File: src/rtl/xnor_serial_cmp_ctrl.sv
// xnor_serial_cmp_ctrl: bit-serial equality comparator that reuses one XNOR cell
// across all bit positions and reports the match count with a start/busy/done handshake.
module xnor_serial_cmp_ctrl #(
    parameter int WIDTH = 8,
    localparam int CNT_W = $clog2(WIDTH + 1)
) (
    input  logic             clk,
    input  logic             rst_n,
    input  logic             start,
    input  logic [WIDTH-1:0] a_in,
    input  logic [WIDTH-1:0] b_in,
    output logic             busy,
    output logic             done,
    output logic             equal,
    output logic [CNT_W-1:0] match_cnt
);
    localparam logic [1:0] IDLE = 2'd0, RUN = 2'd1, DONE = 2'd2;
    logic [1:0]       state_q, state_d;
    logic [WIDTH-1:0] sa_q, sa_d, sb_q, sb_d;
    logic [CNT_W-1:0] idx_q, idx_d, acc_q, acc_d, cnt_q, cnt_d, sum;
    logic             eq_q, eq_d, accept, run, last;
    always_comb begin
        accept  = (state_q == IDLE) && start;
        run     = (state_q == RUN);
        last    = run && (idx_q == CNT_W'(WIDTH - 1));
        sum     = acc_q + CNT_W'(~(sa_q[0] ^ sb_q[0]));
        state_d = accept ? RUN : run ? (last ? DONE : RUN) : IDLE;
        sa_d    = accept ? a_in : run ? sa_q >> 1 : sa_q;
        sb_d    = accept ? b_in : run ? sb_q >> 1 : sb_q;
        idx_d   = accept ? '0 : run ? idx_q + CNT_W'(1) : idx_q;
        acc_d   = accept ? '0 : run ? sum : acc_q;
        // Result registers load on the final RUN bit so they are valid in the DONE cycle.
        cnt_d   = last ? sum : cnt_q;
        eq_d    = last ? (sum == CNT_W'(WIDTH)) : eq_q;
    end
    always_ff @(posedge clk) begin
        if (!rst_n) begin
            state_q <= IDLE;
            sa_q    <= '0;
            sb_q    <= '0;
            idx_q   <= '0;
            acc_q   <= '0;
            cnt_q   <= '0;
            eq_q    <= 1'b0;
        end else begin
            state_q <= state_d;
            sa_q    <= sa_d;
            sb_q    <= sb_d;
            idx_q   <= idx_d;
            acc_q   <= acc_d;
            cnt_q   <= cnt_d;
            eq_q    <= eq_d;
        end
    end
    assign busy      = (state_q != IDLE);
    assign done      = (state_q == DONE);
    assign equal     = eq_q;
    assign match_cnt = cnt_q;
endmodule

File: config.mk
export PLATFORM = asap7
export DESIGN_NAME = xnor_serial_cmp_ctrl
export DESIGN_NICKNAME = d
export VERILOG_FILES = /design/src/rtl/xnor_serial_cmp_ctrl.sv
export SDC_FILE = /design/constraint.sdc
export NUM_CORES = 1
export LEC_CHECK = 0
export BUFFER_PORTS_ARGS = -buffer_cell BUFx2_ASAP7_75t_R
export CAP_MARGIN = 25
export CORE_MARGIN = 1
export CORE_UTILIZATION = 29
export CORNER = TC
export DETAILED_ROUTE_END_ITERATION = 10
export GPL_ROUTABILITY_DRIVEN = 0
export GPL_TIMING_DRIVEN = 1
export SYNTH_ARGS = -nofsm -noshare
export SYNTH_HDL_FRONTEND = slang
export SYNTH_SLANG_ARGS = --single-unit
File: constraint.sdc
# times in ps, capacitances in fF
create_clock -name clk -period 318 [get_ports clk]
set_input_delay 47.7 -clock clk [delete_from_list [all_inputs] [get_ports clk]]
set_output_delay 47.7 -clock clk [all_outputs]
set_load 1 [all_outputs]
* After elaboration in Yosys (flattened, before gate mapping) *
Cells that the tools add are included.

cells by class
  reductions and logical operators = 7
  equal/unequal tests = 4
  muxes and demuxes = 7
  add/subtract/negate cells = 2
  bitwise gates (word level) = 4

operators by type and width
  operator                                             count
  two-way mux 8 bit                                    4
  adder 4 x 1 -> 4 bit, second input constant          1
  adder 4 bit                                          1
  equality test 4 x 3 -> 1 bit, second input constant  1
  equality test 4 bit, second input constant           1
  inverter 1 -> 4 bit                                  1
  nonzero test 2 bit                                   2
  OR reduction 3 bit                                   1
  equality test 2 x 1 -> 1 bit, second input constant  1
  equality test 2 bit, second input constant           1
  logical AND 1 bit                                    2
  zero test 2 bit                                      1
  two-way mux 1 bit                                    2
  two-way mux 2 bit                                    1
  inverter 1 bit                                       2
  OR reduction 2 bit                                   1
  bitwise XOR 1 bit                                    1

storage, ports and cells
  word-level logic and storage cells = 32
  register bits = 31
  input bits = 19
  output and inout port bits = 7

* Logic depth before layout (Yosys ltp) *
Gate-level depths: netlist of the first run.

  depth after elaboration = 5
  mapped depth = 6
  mapped depth without buffers = 4

* Worst setup path after synthesis of the first run *
Ideal clock, no wire load.

  path type = reg2reg
  from = register idx_q[0]
  to = register cnt_q[2], in the netlist match_cnt[2]
  setup time = 20.5 ps
  path slack = 82.2 ps
  required time = 297.5 ps
  stages on the path, launching flop included = 6
  period minus slack after synthesis = 235.8 ps
  arrival = 215.4 ps
  buffers on the path = 1
  cells stage by stage = DFFHQNx1 -> OR3x1 -> OR4x1 -> BUFx6f -> NAND2x1 -> AND4x2

between the ends
  longest elaborated chain between the ends = 2

ends and longest elaborated chain
  item                          RTL line  RTL
  start: declaration            20        logic [CNT_W-1:0] idx_q, idx_d, acc_q, acc_d, cnt_q, cnt_d, sum;
  start signal: assignment      49        idx_q <= idx_d;
  equality test 4 x 3 -> 1 bit  25        last = run && (idx_q == CNT_W'(WIDTH - 1));
  logical AND 1 bit             25
  end signal: assignment        51        cnt_q <= cnt_d;
  end: declaration              20

No other way between the ends.
A chain may end at the register's enable or synchronous reset.

* Final worst setup path of the first run *
  from = register state_q[1]
  to = register sa_q[2]

between the ends
  longest elaborated chain between the ends = 3
  elaborated cells between the ends (all ways) = 5
  classes of those cells = eq/ne (1); mux (1); reduce/logical (3)

ends and longest elaborated chain
  item                                                     RTL line  RTL
  start: declaration                                       18        logic [1:0] state_q, state_d;
  start signal: assignment                                 46        state_q <= state_d;
  zero test 2 bit                                          23        accept = (state_q == IDLE) && start;
  logical AND 1 bit                                        23
  two-way mux 8 bit or nonzero test 2 bit (tied branches)  --
  end signal: assignment                                   39        sa_q <= '0;
  end signal: assignment                                   47        sa_q <= sa_d;
  end: declaration                                         19        logic [WIDTH-1:0] sa_q, sa_d, sb_q, sb_d;

Several ways; a longest one is shown, not always the timed one.

==> run_results.csv, run 1 <==
group,metric,value,unit
outcome,status,"complete, no violations",
worst_setup_path,cp-start-kind,"flop",
detailed_routing,firstDrtPassIters,4,
detailed_routing,drt_iter0_drc,45,
sta,tightest_slew,158.9,ps
logic_synthesis,synth.cell_area,21.71,µm²
worst_setup_path,r2r-start,"state_q[1]",
floorplan,core_area,71.86,µm²
logic_synthesis,synth_top_area_share,41.64,%
place,dp_hpwl,273.1,µm
detailed_routing,vias,1515,
logic_synthesis,synth-seq-area-share,41.64,%
min_path,hold_depth,3,
sta,finalSetupViolations,0,
sta,worst_slew_margin_rel,50.35,%
detailed_routing,vias_per_cell,5.872,
clocking,cts_resized,0,
floorplan,std_cell_rows,31,
floorplan,die-width,10.65,µm
global_route,grt_usage,4.391,%
global_route,grt_pass1_wl,637,µm
floorplan,io_pins,26,
power_and_ir_drop,p_leak,21.10,nW
global_route,grt_pass1_vias,1439,
finish,seqCellArea,9.040,µm²
clocking,numCtsBuffers,5,
run,cap_viol_max_count,0,
place,placed_cell_area,24.76,µm²
place,place_inst,252,
logic_synthesis,synth_nets,191,
sta,tns,0,ps
logic_synthesis,synthCells,172,
floorplan,initial_core_util,30.21,%
finish,drive_gt1_share,38.27,%
floorplan,dieArea,113.5,µm²
logic_synthesis,avgSynthCellArea,0.1262,µm²
power_and_ir_drop,irDropWorstVdd,1948,µV
finish,multiInputGateArea,10.56,µm²
min_path,min_to,"sa_q[7]",
global_route,grt-busiest-layer,"M2",
sta,skew,3.480,ps
floorplan,die_h,10.65,µm
worst_setup_path,worst_ep_arrival_time,313,ps
finish,finalInstanceArea,25.19,µm²
detailed_routing,antenna_left,0,
clocking,tritoncts,"done",
finish,fin_cells,258,
sta,fmax,3744,MHz
finish,area_growth,16.05,%
global_route,grt_max_degree,21,
sta,slew_viol_final,0,
clocking,ctsLongestPathBuffers,2,
detailed_routing,drc_errors,0,
place,port_buffers,25,
worst_setup_path,r2r_cells,4,
min_path,min_path_type,"in -> reg",
worst_setup_path,cp_cell_sequence,"BUFx3, AO21x1, NOR2x1, OA21x2",
power_and_ir_drop,powerDensity,8881,nW/µm²
worst_setup_path,r2r_end,"sa_q[2]",
sta,grt_setup_unrepaired,"false",
clocking,htree_levels,2,
worst_setup_path,path_class,"reg -> reg",
clocking,clkLatencyLatePin,49,ps
logic_synthesis,synth-warning-count,1,
clocking,postCtsSetupRepairBufs,0,
clocking,clock-root-buffer,"BUFx2",
worst_setup_path,end_kind,"flop",
finish,insertedDiodeCount,0,
logic_synthesis,synth-seq-cells,31,
sta,fin_crit_sh,84.00,%
worst_setup_path,worstPathMaxFanout,14,
global_route,globalRoutem4Util,1.695,%
finish,fill_cells,358,
sta,period_minus_slack,267.1,ps
finish,nets,216,
logic_synthesis,post-synth-top-area-cell,"DFFHQNx1",
global_route,grt_overflow_total,0,
global_route,use_m2,10.01,%
worst_setup_path,required,364,ps
sta,hold_viol,0,
worst_setup_path,slowest_stage,"AO21x1",
min_path,hp-start,"a_in[7]",
sta,holdWs,19.84,ps
detailed_routing,routed_wl,394,µm
clocking,cts_hold_buffers,0,
worst_setup_path,cp_slowest_stage_delay,84,ps
clocking,clkTransAtPathRegs,27,ps
detailed_routing,wire_per_inst,1.527,µm
logic_synthesis,synth_area_leaders,"DFFHQNx1 (42%), OA21x2 (10%), AO32x1 (7.5%)",
logic_synthesis,ys_types,22,
global_route,m3_usage,8.192,%
clocking,clock_sinks,31,
worst_setup_path,r2r_slack,51,ps
critical path, delay by kind of cell (launching register included):
family,cells,cell delay (ps)
AO/OA/AOI/OAI,2,114
buffers and inverters,1,40
flip-flops,1,81
AND/OR/NAND/NOR,1,28
synthesized netlist by cell type:
cell,number
DFFHQNx1,31
INVx1,27
OA21x2,22
NOR2x1,16
AO32x1,14
NAND2x1,11
OA211x2,9
OR3x1,8
BUFx2,6
AND3x1,4
BUFx3,4
AND2x2,3
OR4x1,3
AO21x1,2
AOI21x1,2
OAI21x1,2
XNOR2x2,2
XOR2x2,2
AND4x2,1
BUFx6f,1
NOR3x1,1
OR2x2,1
placed cells by master (no fill, tap or decap), types with 3 or more instances in the layout:
cell,count
DFFHQNx1,31
BUFx2,31
INVx1,27
OA21x2,22
NOR2x1,16
AO32x1,14
NAND2x1,11
OA211x2,9
OR3x1,8
AND3x1,4
BUFx3,4
AND2x2,3
OR4x1,3
final cells by class:
class	count	share of cell area, %
tap	62	7.176
clock buffer	6	1.736
multi-input combinational	103	41.90
timing repair buffer	29	8.623
sequential	31	35.88
inverter	27	4.688
how the worst max path moves through the flow:
stage                from            to  cells past startpoint
6_report       state_q[1]       sa_q[2]                      4
2_1_floorplan    idx_q[0]  match_cnt[2]                      5
3_5_place_dp   state_q[1]       sa_q[2]                      4
5_1_grt        state_q[1]       sa_q[6]                      4
3_3_place_gp   state_q[1]  match_cnt[0]                      4
4_1_cts        state_q[1]       sb_q[6]                      4
per-stage QoR:
stage	setup WS (ps)	power, mW	utilization [%]
finish	50.87	0.2238	35.06
global route	39.05	0.2320	35.06
CTS	52.20	0.2252	35.06
detailed placement	57.03	0.1737	34.45
global placement	55.82	0.1737	34.45
floorplan	82.16	0.1670	-
report_power, final:
part	internal [mW]	switching (mW)	total [mW]	leakage, nW
sequential	0.123	0.00560	0.128	6.90
clock	0.0192	0.0357	0.0549	0.409
combinational	0.0208	0.0200	0.0408	13.8
total	0.163	0.0612	0.224	21.1
logic make-up after synthesis:
logic type | share of synthesized area [%]
compound gates | 25.65
xor+xnor | 2.955
buf+inv | 9.738
flops | 41.64
simple gates | 20.01
flip-flops by register name, summed over array words and instances, names as in the netlist:
signal	count
equal	1
match_cnt	4
state_q	2
acc_q	4
sb_q	8
sa_q	8
idx_q	4
routing by layer:
layer / routed length, µm / share of wire [%]
M7: 0 / 0
M6: 0 / 0
M5: 15 / 3.8
M4: 27 / 6.9
M3: 177 / 45
M2: 174 / 44
Note: power is estimated with default switching activity, not from simulation.
==> run 2, diff against run 1 <==
clock period = 230 ps   (was 318 ps; I/O delays follow)
==> run 2 against run 1 <==
Net effect: clock skew increased by 1.1 ps; critical endpoint is now done; global-route usage is 0.20 points higher; critical path depth is the same; largest power group unchanged; clock-buffer cell count grew 2; first-iteration DRC count is 33% higher.
==> run_results.csv, run 2 (synthesis gave the netlist of run 1 again) <==
group,metric,value,unit
global_route,grt_overflow_total,0,
sta,grt_setup_unrepaired,"true",
detailed_routing,antenna_left,0,
worst_setup_path,slowest_stage,"DFFHQNx1",
worst_setup_path,end_kind,"output port",
finish,insertedDiodeCount,0,
sta,hold_viol,0,
outcome,status,"complete, no violations",
place,port_buffers,25,
clocking,htree_levels,2,
clocking,clock-root-buffer,"BUFx2",
sta,period_minus_slack,224.2,ps
worst_setup_path,worstPathMaxFanout,3,
clocking,tritoncts,"done",
clocking,cts_hold_buffers,0,
global_route,grt_max_degree,21,
min_path,min_path_type,"in -> reg",
worst_setup_path,r2r_cells,5,
sta,fmax,4460,MHz
finish,area_growth,23.50,%
power_and_ir_drop,power,0.3397,mW
floorplan,initial_core_util,30.21,%
worst_setup_path,r2r_end,"match_cnt[2]",
sta,skew,4.568,ps
floorplan,core_area,71.86,µm²
sta,finalSetupViolations,0,
detailed_routing,routed_wl,404,µm
detailed_routing,dr_wl_m4,29,µm
sta,tightest_slew,75.89,ps
power_and_ir_drop,switching_share,26.43,%
worst_setup_path,r2r-start,"idx_q[0]",
power_and_ir_drop,power.share.combinational,17.8,%
detailed_routing,highest_layer,"M5",
global_route,grt_pass1_vias,1487,
detailed_routing,drc_errors,0,
worst_setup_path,cp_cell_sequence,"INVx1, BUFx3, AND2x4, BUFx6f",
sta,tns,0,ps
clocking,clkTransAtPathRegs,30,ps
power_and_ir_drop,p_leak,24.53,nW
detailed_routing,drt_iter0_drc,60,
min_path,min_to,"sa_q[7]",
power_and_ir_drop,clock_power_share,30.2,%
place,dp_hpwl,283.6,µm
detailed_routing,wire_per_inst,1.491,µm
global_route,grt_usage,4.595,%
min_path,hold_depth,3,
min_path,hp-start,"a_in[7]",
clocking,clock_sinks,31,
power_and_ir_drop,p_int,0.2499,mW
worst_setup_path,cp-start-kind,"flop",
global_route,grt_pass1_wl,657,µm
power_and_ir_drop,irDropWorstVdd,2391,µV
detailed_routing,firstDrtPassIters,2,
detailed_routing,wl_m3,183,µm
floorplan,io_pins,26,
detailed_routing,vias_per_cell,5.819,
worst_setup_path,cp_slowest_stage_delay,66,ps
finish,drive_gt1_share,42.58,%
sta,fin_crit_sh,97.49,%
clocking,ctsLongestPathBuffers,2,
worst_setup_path,worst_ep_arrival_time,190,ps
clocking,numCtsBuffers,5,
finish,fill_cells,357,
worst_setup_path,r2r_slack,9,ps
detailed_routing,m2Wirelength,173,µm
floorplan,dieArea,113.5,µm²
power_and_ir_drop,powerDensity,12670,nW/µm²
sta,slew_viol_final,0,
clocking,clkLatencyLatePin,51,ps
floorplan,die-width,10.65,µm
worst_setup_path,path_class,"reg -> out",
sta,worst_slew_margin_rel,76.28,%
floorplan,std_cell_rows,31,
finish,layout_common_cells,"BUFx2 (31), DFFHQNx1 (30), INVx1 (27)",
floorplan,die_h,10.65,µm
power_and_ir_drop,p_switching,0.08978,mW
worst_setup_path,required,196,ps
run,cap_viol_max_count,0,
finish,reg.largest.list,"sa_q: 8 flops, sb_q: 8 flops",
place,post-place-ws,11.98,ps
power_and_ir_drop,seqPwrFrac,52.1,%
sta,fin_ws,5.781,ps
detailed_routing,vias,1577,
finish,final_common_cell,"BUFx2",
finish,nets,227,
run 2: power by group through the flow:
| stage | combinational, mW | clock [mW] | sequential, mW |
|---|---|---|---|
| 2_1_floorplan | 0.0486 | 0 | 0.182 |
| 3_3_place_gp | 0.0603 | 0 | 0.183 |
| 3_5_place_dp | 0.0604 | 0 | 0.184 |
| 4_1_cts | 0.0606 | 0.104 | 0.177 |
| 5_1_grt | 0.0636 | 0.109 | 0.178 |
| 6_report | 0.0603 | 0.103 | 0.177 |
run 2: critical path, delay by kind of cell, from the launching register on:
| family | cells | cell delay [ps] |
|---|---|---|
| buffers and inverters | 3 | 53 |
| flip-flops | 1 | 66 |
| AND/OR/NAND/NOR | 1 | 19 |
run 2: worst max-delay path by stage:
stage,slack (ps),to,startpoint,cells after the start
6_report,6,done,state_q[1],4
3_3_place_gp,13,match_cnt[2],idx_q[2],5
2_1_floorplan,-1,match_cnt[2],idx_q[0],5
5_1_grt,-2,done,state_q[1],4
3_5_place_dp,12,match_cnt[2],idx_q[0],5
4_1_cts,0.2,done,state_q[1],4
run 2: final cells by class:
cell class | instances | area, µm² | share of cell area [%]
multi-input cells | 103 | 10.61 | 39.59
flip-flops and latches | 31 | 9.054 | 33.77
repair buffers | 40 | 3.441 | 12.83
well taps | 62 | 1.808 | 6.743
inverters | 27 | 1.181 | 4.405
clock buffers | 8 | 0.7144 | 2.664
run 2: what timing repair did:
action,CTS,global route
setup buffers,0,1
gates resized for setup,1,6
pin swaps,0,0
endpoints found under the setup margin,1,3
run 2: through the flow:
stage / std cells / hold slack, ps / cell area [µm²] / utilization (%)
final: 271 / 3.540 / 26.81 / 37.31
after global routing: 271 / 1.481 / 26.81 / 37.31
after CTS: 270 / 2.652 / 26.55 / 36.94
after detailed placement: 262 / 62.93 / 25.81 / 35.91
after global placement: 262 / 63.03 / 25.81 / 35.91
after floorplan: 172 / 44.50 / 21.71 / -
run 2: per-layer routing:
layer	vias to the layer above	GRT usage, %
M5	0	1.875
M2	827	10.60
M3	75	8.220
M1	658	-
M4	17	1.875
M7	-	0
M6	0	0
==> run 3, diff against run 2 <==
CAP_MARGIN = 20   (was 25)
clock period = 261 ps   (was 230 ps; I/O delays follow)
==> run 3 against run 2 <==
Net effect: routed wire length decreased by 0.50%; flip-flop and latch count is the same; sequential share of layout area is 1.2 points higher; clock-buffer cell count is the same.
==> run_results.csv, run 3 (synthesis gave the netlist of run 1 again) <==
group,metric,value,unit
outcome,status,"complete, no violations",
place,post-place-ws,7.009,ps
detailed_routing,drc_errors,0,
sta,grt_setup_unrepaired,"false",
worst_setup_path,worst_ep_arrival_time,293,ps
global_route,grt_pass1_wl,664,µm
finish,drive_gt1_share,40.89,%
run,cap_viol_max_count,0,
finish,area_growth,19.21,%
finish,reg.largest.list,"sa_q: 8 flops, sb_q: 8 flops",
sta,hold_viol,0,
sta,period_minus_slack,242.7,ps
min_path,min_path_type,"in -> reg",
detailed_routing,antenna_left,0,
sta,holdWs,8.044,ps
finish,utilization,36.01,%
floorplan,core_area,71.86,µm²
floorplan,die_h,10.65,µm
place,dp_hpwl,278.8,µm
sta,finalSetupViolations,0,
global_route,grt_max_degree,21,
finish,layout_common_cells,"DFFHQNx1 (31), BUFx2 (31), INVx1 (27)",
power_and_ir_drop,power,0.2928,mW
detailed_routing,dr_wl_m4,24,µm
detailed_routing,m2Wirelength,174,µm
finish,insertedDiodeCount,0,
floorplan,dieArea,113.5,µm²
floorplan,die-width,10.65,µm
sta,worst_slew_margin_rel,76.24,%
floorplan,io_pins,26,
sta,fin_ws,18.32,ps
detailed_routing,vias_per_cell,5.891,
finish,nets,221,
worst_setup_path,path_class,"reg -> reg",
floorplan,initial_core_util,30.21,%
worst_setup_path,end_kind,"flop",
power_and_ir_drop,irDropWorstVdd,2119,µV
clocking,htree_levels,2,
clocking,tritoncts,"done",
sta,fin_crit_sh,92.98,%
worst_setup_path,cp-start-kind,"flop",
clocking,ctsLongestPathBuffers,2,
clocking,clkTransAtPathRegs,30,ps
detailed_routing,vias,1561,
finish,fill_cells,371,
sta,tightest_slew,76.02,ps
min_path,hold_depth,3,
worst_setup_path,worstPathMaxFanout,12,
sta,skew,3.670,ps
global_route,grt_usage,4.582,%
detailed_routing,drt_iter0_drc,56,
detailed_routing,wl_m3,188,µm
finish,multiInputGateArea,10.57,µm²
worst_setup_path,required,312,ps
clocking,numCtsBuffers,5,
global_route,grt_overflow_total,0,
place,port_buffers,25,
clocking,clock_sinks,31,
sta,fmax,4121,MHz
power_and_ir_drop,p_leak,22.14,nW
floorplan,std_cell_rows,31,
detailed_routing,routed_wl,402,µm
finish,seqCellArea,9.040,µm²
detailed_routing,firstDrtPassIters,2,
worst_setup_path,r2r_cells,4,
clocking,clock-root-buffer,"BUFx2",
power_and_ir_drop,powerDensity,11310,nW/µm²
sta,slew_viol_final,0,
detailed_routing,wire_per_inst,1.517,µm
sta,tns,0,ps
global_route,grt_pass1_vias,1505,
clocking,clkLatencyLatePin,51,ps
==> run 3: changes by cell type in the layout (fill, tap and decap cells not counted) <==
cell | before | now
BUFx6f | 5 | 0
BUFx3 | 11 | 9
BUFx4f | 0 | 2
AND2x2 | 2 | 3
AND2x4 | 1 | 0
BUFx10 | 1 | 0
DFFHQNx1 | 30 | 31
DFFHQNx2 | 1 | 0
OR4x1 | 3 | 2
OR4x2 | 0 | 1
==> run 3: metrics by stage <==
step | std cells | instance area (µm²)
after floorplan | 172 | 21.71
after global placement | 257 | 25.19
after detailed placement | 257 | 25.19
after CTS | 265 | 25.86
after global routing | 265 | 25.88
final | 265 | 25.88
==> run 3: final cells by class <==
type	instances	area share, %
well taps	62	6.986
flip-flops and latches	31	34.93
clock buffers	8	2.592
multi-input cells	103	40.85
repair buffers	34	10.08
inverters	27	4.563
==> run 3: final timing paths <==
path / from / to / slack [ps]
min reg2reg: sa_q[7] / sa_q[7] / 66
max reg2reg: idx_q[1] / match_cnt[0] / 18
max: idx_q[1] / match_cnt[0] / 18
min: b_in[7] / sb_q[7] / 8
==> run 3: timing repair <==
| item | in CTS | in global routing |
|---|---|---|
| gates resized for setup | 0 | 1 |
| endpoints found under the setup margin | 0 | 2 |
| setup buffers | 0 | 0 |
| hold buffers | 0 | 0 |
==> run 3: metal layers <==
metal	part of all wire, %	up-vias	track usage, %
M4	6.0	17	1.623
M2	43	842	10.33
M7	0	-	0
M6	0	0	0
M5	3.5	0	1.613
M3	47	56	8.775
M1	-	646	-
==> run 3: critical path: stages, from the launching register on <==
cell and delay [ps]:
DFFHQNx1 64, OR3x1 39, OR4x2 70, OR2x2 34, OA211x2 35
==> run 3: report_power, final <==
group	leakage, nW	internal [mW]	switching [mW]
logic	14.6	0.0271	0.0248
clock network	0.682	0.0371	0.0481
registers	6.90	0.149	0.00657
